**config.mk**
```make
export PLATFORM = ihp-sg13g2
export DESIGN_NAME = gf_mult_seq
export DESIGN_NICKNAME = d
export VERILOG_FILES = /design/src/rtl/gf_mult_seq.sv
export SDC_FILE = /design/constraint.sdc
export NUM_CORES = 1
export LEC_CHECK = 0
export ABC_AREA = 1
export BUFFER_PORTS_ARGS = -buffer_cell sg13g2_buf_2
export CAP_MARGIN = 20
export CELL_PAD_IN_SITES_DETAIL_PLACEMENT = 0
export CELL_PAD_IN_SITES_GLOBAL_PLACEMENT = 1
export CORE_MARGIN = 20
export CORE_UTILIZATION = 44
export DETAILED_ROUTE_END_ITERATION = 12
export PLACE_DENSITY_LB_ADDON = 0.25
export SLEW_MARGIN = 25
export SYNTH_ARGS = -nofsm -noshare
export SYNTH_HDL_FRONTEND = slang
export SYNTH_SLANG_ARGS = --single-unit
```
**constraint.sdc**
```tcl
create_clock -name CK -period 1.4 [get_ports CK]
set_clock_uncertainty 0.15 [all_clocks]
set_input_delay 0.21 -clock CK [delete_from_list [all_inputs] [get_ports CK]]
set_output_delay 0.21 -clock CK [all_outputs]
set_load 0.02 [all_outputs]
```
**src/rtl/gf_mult_seq.sv**
```systemverilog
// Bit-serial GF(2^M) multiplier: one bit of B per cycle, LSB first, reduced by POLY.
// Optional early termination when the remaining B bits are zero: define GF_MULT_ZERO_SKIP_EN.
module gf_mult_seq #(
   parameter int          M    = 8,
   parameter logic [15:0] POLY = 16'h001D
) (
   input  logic         CK,
   input  logic         RN,
   input  logic         START,
   input  logic [M-1:0] A,
   input  logic [M-1:0] B,
   output logic         READY,
   output logic         BUSY,
   output logic         DONE,
   output logic [M-1:0] Y,
   output logic [1:0]   state_dbg
);

   localparam int          CNT_W  = $clog2(M + 1);
   localparam logic [M-1:0] POLY_M = POLY[M-1:0];

   typedef enum logic [1:0] {
      IDLE = 2'd0,
      RUN  = 2'd1,
      FIN  = 2'd2
   } state_t;

   state_t             state_q, state_d;
   logic [M-1:0]       a_q, a_d;
   logic [M-1:0]       b_q, b_d;
   logic [M-1:0]       acc_q, acc_d;
   logic [M-1:0]       y_q, y_d;
   logic [CNT_W-1:0]   cnt_q, cnt_d;
   logic [M-1:0]       acc_next;
   logic [M-1:0]       a_xtime;
   logic [M-1:0]       b_shift;
   logic               run_last;

   // Datapath step for one RUN edge: accumulate, multiply a by x, consume one bit of b.
   always_comb begin
      acc_next = acc_q ^ (b_q[0] ? a_q : '0);
      a_xtime  = {a_q[M-2:0], 1'b0} ^ (a_q[M-1] ? POLY_M : '0);
      b_shift  = b_q >> 1;
`ifdef GF_MULT_ZERO_SKIP_EN
      run_last = (cnt_q == CNT_W'(1)) || (b_shift == '0);
`else
      run_last = (cnt_q == CNT_W'(1));
`endif
   end

   always_comb begin
      state_d = state_q;
      a_d     = a_q;
      b_d     = b_q;
      acc_d   = acc_q;
      y_d     = y_q;
      cnt_d   = cnt_q;
      unique case (state_q)
         IDLE: begin
            if (START) begin
               a_d     = A;
               b_d     = B;
               acc_d   = '0;
               cnt_d   = CNT_W'(M);
               state_d = RUN;
            end
         end
         RUN: begin
            acc_d = acc_next;
            a_d   = a_xtime;
            b_d   = b_shift;
            cnt_d = cnt_q - CNT_W'(1);
            if (run_last) begin
               y_d     = acc_next;
               state_d = FIN;
            end
         end
         FIN: begin
            state_d = IDLE;
         end
         default: begin
            state_d = IDLE;
         end
      endcase
   end

   always_ff @(posedge CK or negedge RN) begin
      if (!RN) begin
         state_q <= IDLE;
         a_q     <= '0;
         b_q     <= '0;
         acc_q   <= '0;
         y_q     <= '0;
         cnt_q   <= '0;
      end else begin
         state_q <= state_d;
         a_q     <= a_d;
         b_q     <= b_d;
         acc_q   <= acc_d;
         y_q     <= y_d;
         cnt_q   <= cnt_d;
      end
   end

   // Handshake: START is taken on a rising edge only while READY is high; DONE marks
   // the single cycle in which Y first shows a new product. All outputs come from flops.
   assign READY     = (state_q == IDLE);
   assign BUSY      = (state_q == RUN);
   assign DONE      = (state_q == FIN);
   assign Y         = y_q;
   assign state_dbg = state_q;

endmodule

```
# Word level (Yosys, flattened, before mapping)
# Cells that the tools add are included.
# totals
reg_bits	38
latch_bits	0
ramBits	0
rom_bits	0
memories	0
# classes
n_addsub	1
multipliers	0
div	0
magnitude_cmp	0
eq_ne	5
shifts	0
mux	13
bitwise	2
n_reduce_logical	5
# op_table
op	n
8-bit case mux with 2 select lines	3
8-bit two-way mux	4
4-bit case mux with 2 select lines	1
8-bit by 5-bit bitwise XOR with 8-bit output	1
8-bit bitwise XOR	1
2-bit AND reduction	3
5-bit two-way mux	1
4-bit by 1-bit == test with 1-bit output, second input constant	1
2-bit two-way mux	2
4-bit two-way mux	1
2-bit case mux with 2 select lines	1
4-bit by 1-bit subtractor with 4-bit output, second input constant	1
2-bit by 1-bit == test with 1-bit output, second input constant	1
2-bit == test, second input constant	1
2-bit zero test	1
2-bit by 1-bit != test with 1-bit output, second input constant	1
2-bit != test, second input constant	1
2-bit nonzero test	1

# Longest topological paths before layout
# Gate-level depths: netlist of the first run.
# depth
ltp_word	3
depth_mapped	7

# Least setup slack after synthesis of the first run
# Ideal clock, no wire load.
# synth_timing
kind	register -> register
start	register state_q[0], in the netlist state_dbg[0]
end	register y_q[7], in the netlist Y[7]
setup_time_ns	0.126
t_arrival_ns	0.792
required_ns	1.124
path_slack_ns	0.331
path_stages_with_launch	7
n_path_buf	2
period_less_slack_ns	1.069
path_cell_list	dfrbpq_1 -> nand2_2 -> buf_4 -> nor2_2 -> buf_8 -> nand2_2 -> o21ai_1
# synth_between
elab_chain_len	2
# synth_rtl
item	line_no	rtl
from (decl)	28	state_t state_q, state_d;
from (signal assigned)	96	state_q <= state_d;
2-bit by 1-bit == test with 1-bit output	58	unique case (state_q)
2-bit AND reduction (no line)	--	
to (signal assigned)	100	y_q <= y_d;
to (decl)	32	logic [M-1:0] y_q, y_d;
# No other way between the ends.
# A chain may end at the register's enable or synchronous reset.

# Worst setup path after layout of the first run
# layout_timing
start	register state_q[0], in the netlist state_dbg[0]
end	output port BUSY
# layout_between
elab_chain_len	1
# layout_rtl
item	line_no	rtl
2-bit by 1-bit == test with 1-bit output	108	assign BUSY = (state_q == RUN);
to (decl)	13	output logic BUSY,
# No other way between the ends.

==> metrics.txt, run 1 <==
run status=complete, no violations; worst-skew pair later-pin latency=approximately 220 ps; MaxCap Viol Count=0; Post-Syn Area per Cell=16.5 sq um; Worst R2R Start=state_dbg[0]; grt Metal3 use=0.0818; CP Capture Type=primary output; WL/cell=23.1 microns; Metal2 Resource Use GR=0.132; Final ANT Viol Nets=0; initial core utilization=0.457; Tcrit/Tclk final=0.867; crit-path cells=nand2_2, inv_2, buf_2; Post-route DRC=0; CTS tree=done; FP Rows=22; Final setup viols=0; H-tree levels=3; critical path class=reg -> out; GRT Overall Usage=0.0520; synth unique cells=24; RSZ-0062 raised after global routing=no; fmax=~0.82 GHz; die height=between 100 and 150 microns; grt Metal4 use=0.000898; critical path buffer and inverter count=2; GR Overflow Total=0; initial antenna violation count=0; R2R cell count=4; critical path's slowest cell=dfrbpq_1; Hold Path Stages=3; CP Data Required Time=about 1000 ps; Pre-Repair DR Iteration Count=4; Setup Buffers After CTS=0; delay-heaviest family, CP=flip-flops; pin count of the biggest net entering global routing=9; GP Congestion=about 0.50; Final nets=268; DRT iter0 DRCs=55; Layout Area Growth over Synthesis=14.5%; n_diodes=0; R2R Setup Slk=210 ps; die area=about 16000 sq um; pwr dens=around 1100 nW/um^2; first-pass GRT wire length=8.91 mm; CTS Buf Count=9; synth warn=1; CTS root buf=buf_4; Post-CTS Hold Fix Bufs=0; die extent in x=between 100 and 150 microns; fin crit period=~1200 ps; count of pins over their slew limit=0; DP HPWL=about 4.4 mm; Hold Path End=b_q[2]; Pleak=around 230 nW; Synth Cell Area=approximately 3200 sq um; # resized after CTS=0; worst hold start=B[2]; share of layout cells above drive strength 1=0.205; maximum VDD drop=about 13 mV; Bufs on Longest Clock Path=2; Worst-Margin Slew=around 250 ps; area of the core=~7000 sq um; Clock Pin Slew Worst Setup and Hold Paths=~40 ps; number of synthesized register bits=38; vias in the first global route=between 1000 and 1500; I/O pin total=32; r2r endpoint=acc_q[7]; Post-Syn Instances=just under 200; max_slew headroom=0.901; Pwr Total=between 4 and 5 mW; Arr. time, crit path=850 ps; Hold Path Class=in -> reg; sequential share of the synthesized area=0.573; Worst setup SP type=flip-flop; syn_nets=around 220; Via Count=1403; global routing's busiest layer=Metal2; IO Port Bufs=31; clk sinks=38; Hold Vio Cnt, Final=0; Setup Total Neg Slack=0 ps; n_taps=0; max-fanout violation count=0; WP depth=3; via density per instance=between 5 and 6; Slowest Stage Delay on Critical Path=between 200 and 300 ps; CP max FO=7; final wirelength=5.76 mm
==> where the power goes <==
part | total [mW] | switching, mW | internal, mW
registers | 2.40 | 0.226 | 2.17
logic | 1.26 | 0.746 | 0.516
clock network | 0.481 | 0.241 | 0.240
==> layout by cell type (no fill, tap or decap), types with 5 or more instances in the layout <==
| cell | Yosys | final |
|---|---|---|
| inv_1 | 30 | 32 |
| dfrbpq_1 | 38 | 38 |
| a21oi_1 | 5 | 5 |
| nand2_1 | 36 | 36 |
| a22oi_1 | 13 | 13 |
| buf_1 | 1 | 14 |
| buf_2 | 4 | 34 |
| buf_4 | 2 | 10 |
| xnor2_1 | 9 | 9 |
| nor2_1 | 8 | 8 |
| o21ai_1 | 31 | 31 |
==> layout make-up <==
class	count	area, sq um
clock inverter	2	10.9
sequential	38	1860
clock buffer	9	131
timing repair buffer	49	425
inverter	32	181
fill	425	3390
multi-input combinational	119	1110
==> synthesized netlist by cell type (all sizes together) <==
cell type / count / area share
dfrbpq: 38 / 0.57
nand2: 38 / 0.087
inv: 32 / 0.056
o21ai: 31 / 0.087
a22oi: 13 / 0.043
nor2: 10 / 0.025
xnor2: 9 / 0.040
buf: 8 / 0.030
a21oi: 5 / 0.014
nand3: 3 / 0.0084
nor3: 3 / 0.011
xor2: 3 / 0.013
a21o: 1 / 0.0039
and2: 1 / 0.0028
nand2b: 1 / 0.0028
nand4: 1 / 0.0034
==> registers in the layout, summed over array words and instances (netlist names) <==
register,cells
state_dbg,2
Y,8
acc_q,8
a_q,8
b_q,8
cnt_q,4
==> worst register-to-register path, delay by kind of cell (launching register included) <==
kind | cells | stage delay, ps
AOI/OAI and AO/OA | 2 | 360
DFF | 1 | 240
buffers and inverters | 2 | 300
==> metrics by stage <==
stage                     cells  setup slack, ps  hold slack (ps)  utilization  cell area (sq um)
after global routing        249             94.5             2.11        0.523               3720
after floorplan             197              331              119            -               3250
after global placement      238              247              137        0.503               3580
after detailed placement    238              182              141        0.503               3580
after CTS                   249              163             1.98        0.523               3720
final                       249              186             7.78        0.523               3720
==> per-layer routing <==
| layer | vias to the layer above | part of all wire | routed length, microns |
|---|---|---|---|
| Metal1 | 767 | - | - |
| Metal2 | 603 | 0.53 | 3050 |
| Metal3 | 33 | 0.44 | 2550 |
| Metal4 | 0 | 0.027 | 157 |
| Metal5 | - | 0 | 0 |
==> how the worst max path moves through the flow <==
stage | start | to
floorplan | state_dbg[0] | Y[7]
global placement | cnt_q[2] | Y[2]
detailed placement | START | acc_q[7]
CTS | state_dbg[0] | BUSY
global route | state_dbg[0] | BUSY
finish | state_dbg[0] | BUSY
==> cells by family after synthesis <==
kind of cell	Yosys count	share of synthesized area
buf+inv	40	0.0855
xor+xnor	12	0.0536
simple gates	57	0.140
compound gates	50	0.148
flops	38	0.573
(Power assumes the default switching activity.)
==> run 2: changes to the inputs <==
--- a/config.mk
+++ b/config.mk
@@ -7,13 +7,12 @@
 export LEC_CHECK = 0
 export ABC_AREA = 1
 export BUFFER_PORTS_ARGS = -buffer_cell sg13g2_buf_2
-export CAP_MARGIN = 20
 export CELL_PAD_IN_SITES_DETAIL_PLACEMENT = 0
 export CELL_PAD_IN_SITES_GLOBAL_PLACEMENT = 1
 export CORE_MARGIN = 20
 export CORE_UTILIZATION = 44
 export DETAILED_ROUTE_END_ITERATION = 12
-export PLACE_DENSITY_LB_ADDON = 0.25
+export PLACE_DENSITY_LB_ADDON = 0.1
 export SLEW_MARGIN = 25
 export SYNTH_ARGS = -nofsm -noshare
 export SYNTH_HDL_FRONTEND = slang
==> metrics.txt, run 2 (synthesis gave the netlist of run 1 again) <==
run status=complete, no violations; n_diodes=0 (unchanged); WL/cell=23.1 microns (-0.11%); Hold Vio Cnt, Final=0 (unchanged); Clk pwr share=0.115 (about the same); Final ANT Viol Nets=0 (unchanged); NetSw=1.23 mW (+1.6%); most frequent cells in the layout=dfrbpq_1, nand2_1, buf_2; CTS root buf=buf_4; Critical Path Start=state_dbg[0]; maximum VDD drop=11.1 mV (-13%); Post-route DRC=0 (unchanged); GRT Overall Usage=0.0556 (+0.00361); CTS tree=done; CP Data Required Time=1040 ps (about the same); CP Capture Type=primary output; count of pins over their slew limit=0 (unchanged); critical path class=reg -> out; n_taps=0 (unchanged); final wirelength=5.91 mm (+2.7%); vias in the first global route=1511 (+4.3%); clk sinks=38 (unchanged); H-tree levels=3 (unchanged); IO Port Bufs=31 (unchanged); Pleak=219 nW (-3.4%); Worst R2R Start=cnt_q[1]; I/O pin total=32 (unchanged); worst-skew pair later-pin latency=230 ps (about the same); first-pass GRT wire length=9.52 mm (+6.9%); Logic pwr share=0.311 (+0.006); Clock Pin Slew Worst Setup and Hold Paths=40 ps (about the same); Bufs on Longest Clock Path=2 (unchanged); pin count of the biggest net entering global routing=9 (unchanged); Setup Total Neg Slack=0 ps (unchanged); MaxCap Viol Count=0 (unchanged); RSZ-0062 raised after global routing=no; Hold Path Class=in -> async; initial antenna violation count=0 (unchanged); most common cell after layout, fill and taps aside=dfrbpq_1; CP max FO=8 (+1); Pwr Total=4.17 mW (+0.79%); GP Congestion=0.501 (-0.71%); max-fanout violation count=0 (unchanged); sequential share of power=0.573 (-0.006); Arr. time, crit path=840 ps (about the same); die height=126 microns (unchanged); Layout Area Growth over Synthesis=17.7%; die area=15900 sq um (unchanged); DP HPWL=4.61 mm (+4.6%); Worst-Margin Slew=231 ps (-16.3 ps); pwr dens=1090 nW/um^2 (-2.0%); Worst setup SP type=flip-flop; Internal=2.94 mW (+0.45%); max_slew headroom=0.908 (+0.00650); Final nets=275 (+2.6%); DRT iter0 DRCs=35 (-36%); initial core utilization=0.457 (unchanged); fin crit period=1200 ps (-17.0 ps); Net Sw Frac=0.295 (+0.00235); FP Rows=22 (unchanged); share of layout cells above drive strength 1=0.199 (-0.00560); CTS Buf Count=9 (unchanged); fmax=0.835 GHz (+1.4%); Via Count=1420 (+1.2%); GR Overflow Total=0 (unchanged); Pre-Repair DR Iteration Count=4 (unchanged); area of the core=7110 sq um (unchanged); Tcrit/Tclk final=0.855 (-0.0122); Final setup viols=0 (unchanged); die extent in x=126 microns (unchanged); via density per instance=5.55 (-1.6%)
==> run 2: power groups by stage <==
stage / clock (mW) / sequential [mW] / combinational, mW
floorplan: 0 / 2.42 / 0.872
global placement: 0 / 2.40 / 1.26
detailed placement: 0 / 2.41 / 1.30
CTS: 0.503 / 2.40 / 1.31
global route: 0.547 / 2.44 / 1.46
finish: 0.482 / 2.39 / 1.30
==> run 2: per-layer routing <==
metal | global-route usage | up-vias | wire (microns)
Metal1 | - | 780 | -
Metal5 | 0 | - | 0
Metal4 | 0 | 0 | 50
Metal2 | 0.143 | 624 | 3290
Metal3 | 0.0868 | 16 | 2570
==> run 2: cell type report <==
class,instances,area [sq um]
inverter,32,181
sequential,38,1860
multi-input combinational,119,1110
clock inverter,2,10.9
fill,433,3280
clock buffer,9,131
timing repair buffer,56,530
==> run 2: worst paths after layout <==
kind,cells past startpoint,endpoint,slack [ps]
worst max-delay path,3,BUSY,200
worst min-delay path,1,a_q[7],30
worst max register to register,6,Y[2],250
worst min register to register,2,b_q[6],150
max in group asynchronous,3,acc_q[7],720
min in group CK,3,a_q[0],40
==> run 2: timing repair <==
| action | 4_1_cts | 5_1_grt |
|---|---|---|
| setup buffers | 0 | 0 |
| hold endpoints to repair | 2 | 3 |
| gates resized for setup | 0 | 0 |
| hold buffers | 2 | 3 |
==> run 2: critical path: stages (launching register included) <==
cell,delay (ps)
dfrbpq_1,260
nand2_2,120
inv_2,100
buf_2,130
==> run 2: through the flow <==
| step | setup slack, ps | utilization | instances | cell area, sq um | hold slack [ps] |
|---|---|---|---|---|---|
| after CTS | 183 | 0.531 | 253 | 3770 | 3.92 |
| after global placement | 255 | 0.507 | 240 | 3600 | 136 |
| after floorplan | 331 | - | 197 | 3250 | 119 |
| after global routing | 109 | 0.538 | 256 | 3820 | 17.7 |
| final | 203 | 0.538 | 256 | 3820 | 31.4 |
| after detailed placement | 249 | 0.507 | 240 | 3600 | 135 |
==> run 3: changes to the inputs <==
--- a/config.mk
+++ b/config.mk
@@ -10,9 +10,9 @@
 export CELL_PAD_IN_SITES_DETAIL_PLACEMENT = 0
 export CELL_PAD_IN_SITES_GLOBAL_PLACEMENT = 1
 export CORE_MARGIN = 20
-export CORE_UTILIZATION = 44
+export CORE_UTILIZATION = 45
 export DETAILED_ROUTE_END_ITERATION = 12
-export PLACE_DENSITY_LB_ADDON = 0.1
+export PLACE_DENSITY = 0.94
 export SLEW_MARGIN = 25
 export SYNTH_ARGS = -nofsm -noshare
 export SYNTH_HDL_FRONTEND = slang
==> constraint.sdc (replaced) <==
create_clock -name CK -period 1.51 [get_ports CK]
set_clock_uncertainty 0.15 [all_clocks]
set_input_delay 0.2265 -clock CK [delete_from_list [all_inputs] [get_ports CK]]
set_output_delay 0.2265 -clock CK [all_outputs]
set_load 0.02 [all_outputs]
==> metrics.txt, run 3 (synthesis gave the netlist of run 1 again) <==
run status=complete, no violations; DP HPWL=4.29 mm (-7.0%); Slowest Stage Delay on Critical Path=250 ps (about the same); worst slack at placement=305 ps (+55.9 ps); FP Rows=21 (-4.5%); Layout Area Growth over Synthesis=15.1%; Metal4 wire len=89 microns (+78%); dpl cells=240 (unchanged); max-fanout violation count=0 (unchanged); maximum VDD drop=7.71 mV (-31%); Final nets=271 (-1.5%); CTS tree=done; Hold WS=25.5 ps (-5.89 ps); dpl cell area=3580 sq um (-0.50%); vias in the first global route=1505 (-0.40%); Setup Buffers After CTS=0 (unchanged); CP max FO=7 (-1); # resized after CTS=0 (unchanged); n_taps=0 (unchanged); Pwr Total=3.82 mW (-8.4%); die height=125 microns (-0.76%); fmax=around 0.75 GHz; Final WS setup=177 ps (-25.4 ps); critical path's slowest cell=dfrbpq_1; Layout Cells excl Fill=252 (-1.6%); fin crit period=roughly 1300 ps; die extent in x=125 microns (-0.76%); Final ANT Viol Nets=0 (unchanged); CP Data Required Time=1130 ps (+90 ps); count of pins over their slew limit=0 (unchanged); pwr dens=1020 nW/um^2 (-6.4%); share of layout cells above drive strength 1=0.194 (-0.00477); fin util=0.558 (+0.0196); RSZ-0062 raised after global routing=no; crit-path cells=nand2_2, inv_2, buf_1, buf_2; max_slew headroom=0.900 (-0.00784); most common cell after layout, fill and taps aside=dfrbpq_1; Post-route DRC=0 (unchanged); clk sinks=38 (unchanged); Worst setup SP type=flip-flop; worst-skew pair later-pin latency=220 ps (about the same); fin area=3740 sq um (-2.2%); Setup Total Neg Slack=0 ps (unchanged); MaxCap Viol Count=0 (unchanged); H-tree levels=3 (unchanged); Arr. time, crit path=960 ps (+120 ps); Clock Pin Slew Worst Setup and Hold Paths=40 ps (about the same); area of the core=6710 sq um (-5.6%); Pre-Repair DR Iteration Count=4 (unchanged); GP Congestion=0.499 (-0.32%); CP Capture Type=primary output; GR Overflow Total=0 (unchanged); initial core utilization=0.484 (+0.0272); die area=15600 sq um (-1.5%); via density per instance=5.50 (-0.92%); Pleak=202 nW (-7.6%); first-pass GRT wire length=8.81 mm (-7.5%); DRT iter0 DRCs=56 (+60%); delay-heaviest family, CP=buffers and inverters; Bufs on Longest Clock Path=2 (unchanged); critical path class=reg -> out; pin count of the biggest net entering global routing=9 (unchanged); IO Port Bufs=31 (unchanged); I/O pin total=32 (unchanged); WL/cell=21.6 microns (-6.3%); critical path buffer and inverter count=3 (+1); Hold Path Class=in -> reg; Hold Vio Cnt, Final=0 (unchanged); wl on Metal2=2.82 mm (-14%); n_diodes=0 (unchanged); Via Count=1385 (-2.5%); Metal3 WL=2.54 mm (-0.97%); Final setup viols=0 (unchanged); CTS root buf=buf_4; CTS Buf Count=9 (unchanged); initial antenna violation count=0 (unchanged); most frequent cells in the layout=dfrbpq_1, nand2_1, buf_2; Tcrit/Tclk final=0.883; final wirelength=5.45 mm (-7.8%); GRT Overall Usage=0.0513 (-0.00435); Worst-Margin Slew=251 ps (+19.7 ps)
## run 3: changes by cell type in the layout (fill, tap and decap cells not counted), sizes merged
cell         previous run  this run
dlygate4sd3             5         1
## run 3: power by group
| part | total [mW] | switching, mW | internal, mW |
|---|---|---|---|
| Sequential | 2.22 | 0.208 | 2.01 |
| Combinational | 1.16 | 0.681 | 0.479 |
| Clock | 0.441 | 0.219 | 0.222 |
| Total | 3.82 | 1.11 | 2.71 |
## run 3: repair_timing
item                       4_1_cts  5_1_grt
hold endpoints to repair         0        1
hold buffers                     0        1
setup endpoints to repair        0        0
## run 3: cell type report
cell class              count  area, sq um
repair buffers             52          446
flip-flops and latches     38         1860
multi-input cells         119         1110
inverters                  32          181
clock inverters             2         10.9
fillers                   389         2970
clock buffers               9          131
## run 3: final timing paths
check                      slack, ps  cells after the start           end          from
max                              180                      4          BUSY  state_dbg[0]
min                               30                      3        b_q[2]          B[2]
max reg2reg                      340                      5        a_q[7]  state_dbg[0]
min reg2reg                      150                      2        b_q[6]        b_q[6]
max in group asynchronous        760                      3        a_q[0]            RN
min in group asynchronous         60                      1  state_dbg[0]            RN
## run 3: worst register-to-register path, delay by kind of cell, from the launching register on
kind,cells,stage delay [ps]
buffers and inverters,2,350
AOI/OAI and AO/OA,3,300
DFF,1,240
## run 3: per-layer routing
metal | vias up | share of wire | global-route usage
Metal1 | 775 | - | -
Metal2 | 593 | 0.52 | 0.117
Metal3 | 17 | 0.47 | 0.0896
Metal4 | 0 | 0.016 | 0.00180
Metal5 | - | 0 | 0
